===== src/rtl/button_event_arbiter.sv =====
// Purpose: gathers one-cycle button press pulses into per-button pending flags and hands them out one at a time, round-robin.
// Latency: a press sampled at edge k sets pending at k+1 and raises evt_valid at k+2; one idle bubble follows each handshake.
// Backpressure: evt_valid/evt_id are held until evt_ready; new presses keep accumulating in pending and repeats raise sticky ovf bits.
module button_event_arbiter #(
   parameter int N    = 4,
   parameter int ID_W = 2
) (
   input  logic            clk,
   input  logic            rst,
   input  logic            en,
   input  logic [N-1:0]    press,
   output logic            evt_valid,
   output logic [ID_W-1:0] evt_id,
   input  logic            evt_ready,
   output logic [N-1:0]    pending,
   output logic [N-1:0]    ovf,
   input  logic            ovf_clr,
   output logic            busy
);

   typedef enum logic {
      IDLE  = 1'b0,
      GRANT = 1'b1
   } state_e;

   state_e            state_q, state_d;
   logic [N-1:0]      pending_q, pending_d;
   logic [N-1:0]      ovf_q, ovf_d;
   logic              evt_valid_q, evt_valid_d;
   logic [ID_W-1:0]   evt_id_q, evt_id_d;
   logic [ID_W-1:0]   ptr_q, ptr_d;

   logic [N-1:0]      set_mask;
   logic [N-1:0]      clr_mask;
   logic [N-1:0]      ovf_set;
   logic              sel_found;
   logic [ID_W-1:0]   sel_idx;
   logic [ID_W-1:0]   scan_idx;
   int                scan_pos;

   // Round-robin pick: first pending bit at or above ptr, wrapping from N-1 back to 0.
   always_comb begin
      sel_found = 1'b0;
      sel_idx   = '0;
      scan_pos  = 0;
      scan_idx  = '0;
      for (int k = 0; k < N; k++) begin
         scan_pos = (int'(ptr_q) + k) % N;
         scan_idx = ID_W'(scan_pos);
         if (!sel_found && pending_q[scan_idx]) begin
            sel_found = 1'b1;
            sel_idx   = scan_idx;
         end
      end
   end

   // Grant FSM: IDLE launches a grant when anything is pending, GRANT waits for the consumer.
   always_comb begin
      state_d     = state_q;
      evt_valid_d = evt_valid_q;
      evt_id_d    = evt_id_q;
      ptr_d       = ptr_q;
      clr_mask    = '0;
      case (state_q)
         IDLE: begin
            evt_valid_d = 1'b0;
            if (sel_found) begin
               state_d           = GRANT;
               evt_valid_d       = 1'b1;
               evt_id_d          = sel_idx;
               clr_mask[sel_idx] = 1'b1;
            end
         end
         GRANT: begin
            if (evt_ready) begin
               state_d     = IDLE;
               evt_valid_d = 1'b0;
               // Pointer wraps at N, not at 2^ID_W, so unused IDs are never visited.
               if (evt_id_q == ID_W'(N - 1)) begin
                  ptr_d = '0;
               end else begin
                  ptr_d = evt_id_q + ID_W'(1);
               end
            end
         end
         default: begin
            state_d     = IDLE;
            evt_valid_d = 1'b0;
         end
      endcase
   end

   // Capture and overrun: a fresh press beats the grant-time clear, and only a press onto a
   // flag that is staying set counts as an overrun. A new overrun beats ovf_clr.
   always_comb begin
      set_mask  = en ? press : '0;
      ovf_set   = set_mask & pending_q & ~clr_mask;
      pending_d = (pending_q & ~clr_mask) | set_mask;
      ovf_d     = (ovf_clr ? '0 : ovf_q) | ovf_set;
   end

   // State and flag registers; reset abandons any in-flight grant without a handshake.
   always_ff @(posedge clk or negedge rst) begin
      if (!rst) begin
         state_q     <= IDLE;
         pending_q   <= '0;
         ovf_q       <= '0;
         evt_valid_q <= 1'b0;
         evt_id_q    <= '0;
         ptr_q       <= '0;
      end else begin
         state_q     <= state_d;
         pending_q   <= pending_d;
         ovf_q       <= ovf_d;
         evt_valid_q <= evt_valid_d;
         evt_id_q    <= evt_id_d;
         ptr_q       <= ptr_d;
      end
   end

   assign evt_valid = evt_valid_q;
   assign evt_id    = evt_id_q;
   assign pending   = pending_q;
   assign ovf       = ovf_q;
   assign busy      = (|pending_q) | evt_valid_q;

endmodule


===== config.mk =====
export PLATFORM = ihp-sg13g2
export DESIGN_NAME = button_event_arbiter
export DESIGN_NICKNAME = d
export VERILOG_FILES = /design/src/rtl/button_event_arbiter.sv
export SDC_FILE = /design/constraint.sdc
export NUM_CORES = 1
export LEC_CHECK = 0
export ABC_AREA = 1
export BUFFER_PORTS_ARGS = -buffer_cell sg13g2_buf_2
export CAP_MARGIN = 20
export CELL_PAD_IN_SITES_DETAIL_PLACEMENT = 1
export CELL_PAD_IN_SITES_GLOBAL_PLACEMENT = 1
export CORE_MARGIN = 20
export CORE_UTILIZATION = 37
export DETAILED_ROUTE_END_ITERATION = 10
export PLACE_DENSITY_LB_ADDON = 0.1
export SYNTH_ARGS = -nofsm -noshare
export SYNTH_HDL_FRONTEND = slang
export SYNTH_SLANG_ARGS = --single-unit
export TNS_END_PERCENT = 5

===== constraint.sdc =====
create_clock -name clk -period 1.2 [get_ports clk]
set_input_delay 0.18 -clock clk [delete_from_list [all_inputs] [get_ports clk]]
set_output_delay 0.18 -clock clk [all_outputs]
set_load 0.005 [all_outputs]

==> reports/qor.txt, run 1 <==
status -> completed
hpwl dp -> 2816 um
Synth area leaders -> dfrbpq_1 (40%), nand2_1 (23%), nand2_2 (8.9%)
cells after synthesis -> 135
n_taps -> 0
f_max -> 860.8 MHz
Vias -> 853
CP Capture Type -> flip-flop
FILL cells -> 334
root buffer cell -> buf_2
cts hold-fix bufs -> 0
Routability Congestion -> 0.5081
Net Count, Synth -> 144
CP Data Arrival Time -> 1.23 ns
Detailed Route Iter0 Violations -> 16
worst IR drop on VDD -> 5.851 mV
Worst-Margin Slew -> 0.2083 ns
vias in the first global route -> 925
Fin. Hold Viols -> 0
max-fanout violation count -> 0
GRT Overall Usage -> 4.060%
Starting Density -> 39.38%
Nets -> 176
total power -> 2.527 mW
Final ANT Viol Nets -> 0
IO Pins -> 21
routed wire length -> 3345 um
largest net degree at the start of global routing -> 9
Vias/cell -> 5.170
Core ar. -> 0.004349 mm^2
top cell type's share of synthesized area -> 40.04%
mapped cell area -> 0.001713 mm^2
worst-path fanout max -> 5
Die Wd -> 108.0 um
ant diodes -> 0
footprint of the multi-input gates -> 925.3 um^2
first-pass GRT wire length -> 5450 um
fraction of layout cells with a size suffix above 1 -> 38.18%
Yosys Warn Count -> 1
FF+latch count, synth -> 14
Leak -> 138.1 nW
CP required -> 1.27 ns
Port Buffer Count -> 20
min Tclk post-route -> 1.162 ns
total grt overflow -> 0
Final setup viols -> 0
distinct cell type count after synthesis -> 17
die height -> 108.0 um
Worst Hold Class -> primary input to flip-flop
max cap viols -> 0
CTS tree -> done
RSZ-0062 raised after global routing -> yes
Final TNS setup -> 0 ns
area leader, netlist -> dfrbpq_1
Setup crit start kind -> flip-flop
Relative slew margins -> 91.69%
Syn-to-layout area delta -> 16.74%
Pre-antenna DRT Iters -> 2
placed inst area -> 0.001894 mm^2
residual DRC count -> 0
Clock Pin Slew Worst Setup and Hold Paths -> 0.08 ns
register area share after synthesis -> 40.04%
CTS Buf Count -> 3
H-tree depth -> 1
hold_ws -> 0.1815 ns
Sink Count -> 14
mean post-synth cell area -> 12.69 um^2
Design Area, Final -> 0.001999 mm^2
row cnt -> 17
register area -> 696.7 um^2
Setup CP Type -> flip-flop to flip-flop
Max Root-Sink Buffers -> 2
DIE AREA -> 0.01167 mm^2
antenna violations before repair -> 0
Skew-Pair Late Insertion Delay -> 0.17 ns
Worst Skew -> 0.001238 ns
Max Slew Vio Count -> 0
PwrDens -> 1264 mW/mm^2
final critical-path share of the clock period -> 96.81%
Avg WL per Cell -> 20.27 um
==> flip-flops by register name (all words and copies together) (netlist names) <==
name,cells
evt_id,2
evt_valid,1
ovf,4
pending,4
ptr_q,2
state_q,1
==> stage by stage <==
stage	cells	utilization, %	setup slack, ns
final	165	45.97	0.03824
after global routing	165	45.97	-0.06939
after CTS	164	44.64	0.002536
after detailed placement	160	43.55	-0.05379
after global placement	160	43.55	-0.01323
after floorplan	135	-	0.1089
==> worst paths after layout <==
path	cells after the start	from	to	slack [ns]
max reg2reg	13	ptr_q[0]	ovf[2]	0.04
min in group asynchronous	1	rst	ovf[0]	0.25
max	13	ptr_q[0]	ovf[2]	0.04
max in group asynchronous	2	rst	evt_valid	0.67
min	3	press[3]	pending[3]	0.18
min reg2reg	2	ovf[1]	ovf[1]	0.30
==> cells in the mapped netlist (all sizes together) <==
cell    count
inv        16
nor2b       1
buf         1
nand2b      1
nand3       8
a21o        1
nand4       1
nor2       16
dfrbpq     14
o21ai       3
a21oi       2
xor2        1
nand2      68
xnor2       2
==> report_power, final <==
group	total, mW	switching [mW]	internal [mW]
sequential	1.04	0.130	0.911
combinational	1.35	0.795	0.551
clock	0.140	0.0890	0.0504
total	2.53	1.01	1.51
==> critical path, cell delays in order, from the launching register on <==
cell and delay (ns):
dfrbpq_2 0.24, buf_2 0.10, nand2_1 0.07, nand2_2 0.07, nor2_1 0.05, nor2_2 0.09
nand2_2 0.08, nand2_2 0.04, nand2_2 0.05, nand2_2 0.04, buf_1 0.09, nand2_2 0.06
nand3_1 0.04, nand2_1 0.05
==> placed cells by master (no fill, tap or decap), types with 2 or more instances in the layout <==
cell type   n
nand3_1     8
o21ai_1     3
buf_2      24
a21oi_1     2
buf_1       6
inv_1      15
nand2_1    49
nor2_1      5
dfrbpq_1    8
xnor2_1     2
nor2_2     11
nand2_2    19
dfrbpq_2    6
==> metal layers <==
layer	vias to the layer above	wire length, um	global-route usage, %
Metal2	373	1960	10.66
Metal4	0	0	0
Metal1	480	-	-
Metal5	-	0	0
Metal3	0	1385	6.179
==> area by class of cell <==
type                    instances  area share [%]
clock buffers                   3           1.361
inverters                      16           4.628
multi-input cells             104           46.28
flip-flops and latches         14           34.85
repair buffers                 28           12.89
==> cell families after synthesis <==
group / count (synthesis) / share of synthesized area [%]
AO/OA/AOI/OAI: 6 / 3.390
XOR/XNOR: 3 / 2.542
buffers and inverters: 17 / 8.051
flip-flops: 14 / 40.04
AND/OR/NAND/NOR: 95 / 45.97
==> what timing repair did <==
action                     in CTS  in global routing
setup buffers                   1                  1
setup endpoints to repair       9                 11
pin swaps                       0                  7
resized for setup               4                 15
Note: power is estimated with default switching activity, not from simulation.
==> inputs of run 2 (changes only) <==
CTS_BUF_LIST = sg13g2_buf_16   (was default)
==> run 2 against run 1 <==
Clock skew hardly changed. Cell count stayed put. Global-route usage hardly changed. Die area stayed put. Register-to-register slack worse by 0.02 ns. Setup slack worse by 0.015 ns. Sequential share of layout area is 1.7 points lower. Fmax is 1.3% lower. Count of clock-buffer cells in the layout stayed put. Critical path depth is 3 lower. Core utilization is 2.1 points higher. Worst hold slack better by 0.060 ns.
==> reports/qor.txt, run 2 (synthesized netlist as in run 1, its figures left out) <==
Port Buffer Count -> 20
commonest non-fill, non-tap cell in the layout -> nand2_1
Max Slew Vio Count -> 0
CP startpoint -> ptr_q[0]
vias in the first global route -> 934
f_max -> 849.5 MHz
Final ANT Viol Nets -> 0
final critical-path share of the clock period -> 98.10%
antenna violations before repair -> 0
Sink Count -> 14
worst setup margin -> 0.02279 ns
most frequent cells in the layout -> nand2_1 (52), buf_2 (21), nand2_2 (16), inv_1 (15)
die height -> 108.0 um
Detailed Route Iter0 Violations -> 24
Syn-to-layout area delta -> 22.03%
Vias -> 859
Place WS -> -0.05379 ns
Pre-antenna DRT Iters -> 4
Avg WL per Cell -> 20.68 um
IO Pins -> 21
n_taps -> 0
FF-to-FF path depth -> 10
Setup CP Type -> flip-flop to flip-flop
CTS Buf Count -> 3
CP Data Arrival Time -> 1.17 ns
first-pass GRT wire length -> 5443 um
row cnt -> 17
Core ar. -> 0.004349 mm^2
Worst Skew -> 0.0008711 ns
root buffer cell -> buf_16
total grt overflow -> 0
reg-to-reg slack, setup -> 0.02 ns
residual DRC count -> 0
CP required -> 1.20 ns
Max Root-Sink Buffers -> 2
Worst setup endpoint -> pending[1]
Worst Hold Class -> primary input to flip-flop
max-fanout violation count -> 0
Setup crit start kind -> flip-flop
Relative slew margins -> 91.84%
min Tclk post-route -> 1.177 ns
FILL cells -> 325
ant diodes -> 0
routed wire length -> 3412 um
DIE AREA -> 0.01167 mm^2
Starting Density -> 39.38%
Skew-Pair Late Insertion Delay -> 0.12 ns
r2r endpoint -> pending[1]
hpwl dp -> 2816 um
CP Capture Type -> flip-flop
CTS tree -> done
Routability Congestion -> 0.5081
worst-path fanout max -> 6
Final setup viols -> 0
Worst-Margin Slew -> 0.2047 ns
H-tree depth -> 1
fraction of layout cells with a size suffix above 1 -> 34.55%
Fin. Hold Viols -> 0
Vias/cell -> 5.206
max cap viols -> 0
GRT Overall Usage -> 4.017%
Nets -> 176
RSZ-0062 raised after global routing -> yes
R2R Path Start -> ptr_q[0]
Die Wd -> 108.0 um
status -> completed
largest net degree at the start of global routing -> 9
Clock Pin Slew Worst Setup and Hold Paths -> 0.02 ns
==> run 2: worst min path at each step <==
| stage | cells after the start | from | to | slack, ns |
|---|---|---|---|---|
| after floorplan | 0 | rst | evt_id[0] | 0.28 |
| after global placement | 2 | ovf[1] | ovf[1] | 0.28 |
| after detailed placement | 2 | ovf[0] | ovf[0] | 0.29 |
| after CTS | 3 | press[3] | pending[3] | 0.24 |
| after global routing | 3 | press[3] | pending[3] | 0.25 |
| final | 3 | press[3] | pending[3] | 0.24 |
==> run 2: area by class of cell <==
type / count / area, um^2 / share of cell area [%]
Multi-Input combinational cell: 104 / 910.8 / 43.58
Sequential cell: 14 / 693.1 / 33.16
Timing Repair Buffer: 28 / 257.6 / 12.33
Clock buffer: 3 / 136.1 / 6.510
Inverter: 16 / 92.53 / 4.427
==> run 2: worst max-delay path: stages (launching register included) <==
cell	delay, ns
dfrbpq_2	0.21
buf_8	0.09
xnor2_1	0.13
nand2_1	0.08
nand2_2	0.07
nor2_2	0.09
nor2b_2	0.04
nor2_2	0.06
nand3_1	0.13
nand2_1	0.08
nand2_1	0.07
==> run 2: repair_timing <==
action                                  CTS  global route
endpoints found under the hold margin     0             0
gates resized for setup                   2            11
pin swaps                                 0             8
hold buffers                              0             0
setup buffers                             1             1
endpoints found under the setup margin    8            12
==> run 2: metal layers <==
metal / track usage, % / up-vias / routed length (um)
Metal1: - / 482 / -
Metal3: 5.939 / 2 / 1364
Metal2: 10.78 / 375 / 2040
Metal5: 0 / - / 0
Metal4: 0 / 0 / 7
==> run 2: through the flow <==
step | cells | setup TNS (ns) | utilization [%] | hold WS [ns] | instance area [um^2]
2_1_floorplan | 135 | 0 | - | 0.2770 | 1713
3_3_place_gp | 160 | -0.02098 | 43.55 | 0.2821 | 1894
3_5_place_dp | 160 | -0.2725 | 43.55 | 0.2862 | 1894
4_1_cts | 164 | 0 | 47.02 | 0.2425 | 2045
5_1_grt | 165 | -0.4768 | 48.06 | 0.2544 | 2090
6_report | 165 | 0 | 48.06 | 0.2413 | 2090
Power of run 2 is left out: the tool's default activity adds up to more than one toggle a clock period on the data nets, which glitch-free logic cannot reach.
==> inputs of run 3 (changes only) <==
CORE_UTILIZATION = 44   (was 37)
clock period = 1.5 ns   (was 1.2 ns; I/O delays follow)
==> run 3 against run 2 <==
Flip-flop and latch count stayed put. Via count is 1.9% higher. Non-clock buffer count shrank 4. Worst hold slack improved by 0.049 ns. Final area shrank 3.6%. Setup slack better by 0.20 ns. Count of clock-buffer cells in the layout unchanged. First-iteration DRC count grew to 2.9 times the previous value. Sequential share of layout area up 0.95 points. Global-route usage rose by 1.2 points.
==> reports/qor.txt, run 3 (synthesized netlist as in run 1, its figures left out) <==
Vias/cell -> 5.435
antenna violations before repair -> 0
Pre-antenna DRT Iters -> 4
Core ar. -> 0.003511 mm^2
total grt overflow -> 0
Syn-to-layout area delta -> 17.69%
largest net degree at the start of global routing -> 9
min Tclk post-route -> 1.282 ns
Worst Skew -> 0.0006492 ns
CP required -> 1.50 ns
most frequent cells in the layout -> nand2_1 (54), buf_2 (20), inv_1 (15), nand2_2 (14), dfrbpq_1 (13)
CTS Buf Count -> 3
Avg WL per Cell -> 23.03 um
Vias -> 875
H-tree depth -> 1
Setup CP Type -> flip-flop to flip-flop
Detailed Route Iter0 Violations -> 70
vias in the first global route -> 915
Worst Hold Class -> flip-flop to flip-flop
Die Wd -> 102.4 um
DIE AREA -> 0.01048 mm^2
Final ANT Viol Nets -> 0
Setup crit start kind -> flip-flop
PwrDens -> 1110 mW/mm^2
Skew-Pair Late Insertion Delay -> 0.12 ns
f_max -> 780.0 MHz
IO Pins -> 21
Routability Congestion -> 0.5037
max cap viols -> 0
Starting Density -> 48.79%
n_taps -> 0
final critical-path share of the clock period -> 85.47%
worst-path fanout max -> 7
total power -> 2.238 mW
hpwl dp -> 2919 um
CP Capture Type -> flip-flop
Relative slew margins -> 91.49%
row cnt -> 15
Port Buffer Count -> 20
root buffer cell -> buf_16
max-fanout violation count -> 0
RSZ-0062 raised after global routing -> no
CP Data Arrival Time -> 1.28 ns
residual DRC count -> 0
Clock Pin Slew Worst Setup and Hold Paths -> 0.02 ns
Max Root-Sink Buffers -> 2
Final setup viols -> 0
CTS tree -> done
die height -> 102.4 um
Max Slew Vio Count -> 0
Worst-Margin Slew -> 0.2135 ns
GRT Overall Usage -> 5.236%
Fin. Hold Viols -> 0
status -> completed
Nets -> 172
ant diodes -> 0
fraction of layout cells with a size suffix above 1 -> 28.57%
routed wire length -> 3708 um
Final TNS setup -> 0 ns
worst IR drop on VDD -> 43.57 mV
post-CTS setup buffers -> 0
FILL cells -> 268
first-pass GRT wire length -> 6026 um
Sink Count -> 14
Leak -> 87.56 nW
commonest non-fill, non-tap cell in the layout -> nand2_1
## run 3: cell types whose count changed in the layout (fill, tap and decap cells not counted), moves of 3 or more
cell / delta
dfrbpq_2: -3
nor2_2: -3
dfrbpq_1: +3
nor2_1: +3
## run 3: report_power, final
group	switching [mW]	total [mW]	internal (mW)
logic	0.629	1.01	0.378
clock network	0.0993	0.390	0.291
registers	0.115	0.841	0.726
total	0.843	2.24	1.40
## run 3: layout make-up
| cell class | count | area [um^2] | share of cell area, % |
|---|---|---|---|
| inverter | 16 | 92.53 | 4.590 |
| multi-input combinational | 104 | 889.1 | 44.10 |
| timing repair buffer | 24 | 210.5 | 10.44 |
| clock buffer | 3 | 136.1 | 6.751 |
| sequential | 14 | 687.7 | 34.11 |
## run 3: worst paths after layout
kind / startpoint / to / slack (ns) / cells past startpoint
max reg2reg: ptr_q[0] / ovf[1] / 0.22 / 11
max: ptr_q[0] / ovf[1] / 0.22 / 11
min: ovf[0] / ovf[0] / 0.29 / 2
min reg2reg: ovf[0] / ovf[0] / 0.29 / 2
min in group asynchronous: rst / ovf[0] / 0.35 / 1
max in group asynchronous: rst / evt_valid / 0.87 / 2
## run 3: per-stage QoR
stage | setup slack, ns | hold WS [ns] | std cells | utilization [%] | cell area (um^2)
floorplan | 0.4089 | 0.2785 | 135 | - | 1713
global placement | 0.2450 | 0.2822 | 158 | 53.49 | 1878
detailed placement | 0.1890 | 0.2839 | 158 | 53.49 | 1878
CTS | 0.1499 | 0.2900 | 161 | 57.36 | 2014
global route | 0.06485 | 0.3044 | 161 | 57.42 | 2016
finish | 0.2179 | 0.2905 | 161 | 57.42 | 2016
## run 3: per-layer routing
metal   GRT usage (%)  wire length [um]  vias to the layer above
Metal1              -                 -                      474
Metal2          14.77              2196                      384
Metal3          7.182              1384                       17
Metal4              0               127                        0
Metal5              0                 0                        -
## run 3: timing repair
action,CTS,global route
resized for setup,0,1
endpoints found under the setup margin,0,1
hold buffers,0,0
## run 3: worst max-delay path: stages (launching register included)
cell and delay, ns:
dfrbpq_2 0.22, buf_1 0.12, nand2_1 0.07, nand2_2 0.08, nand2_2 0.05, nand2_2 0.08, nor2_1 0.12, nor2b_1 0.15
nor2_2 0.06, nand3_1 0.05, nand3_1 0.09, nand2_1 0.06
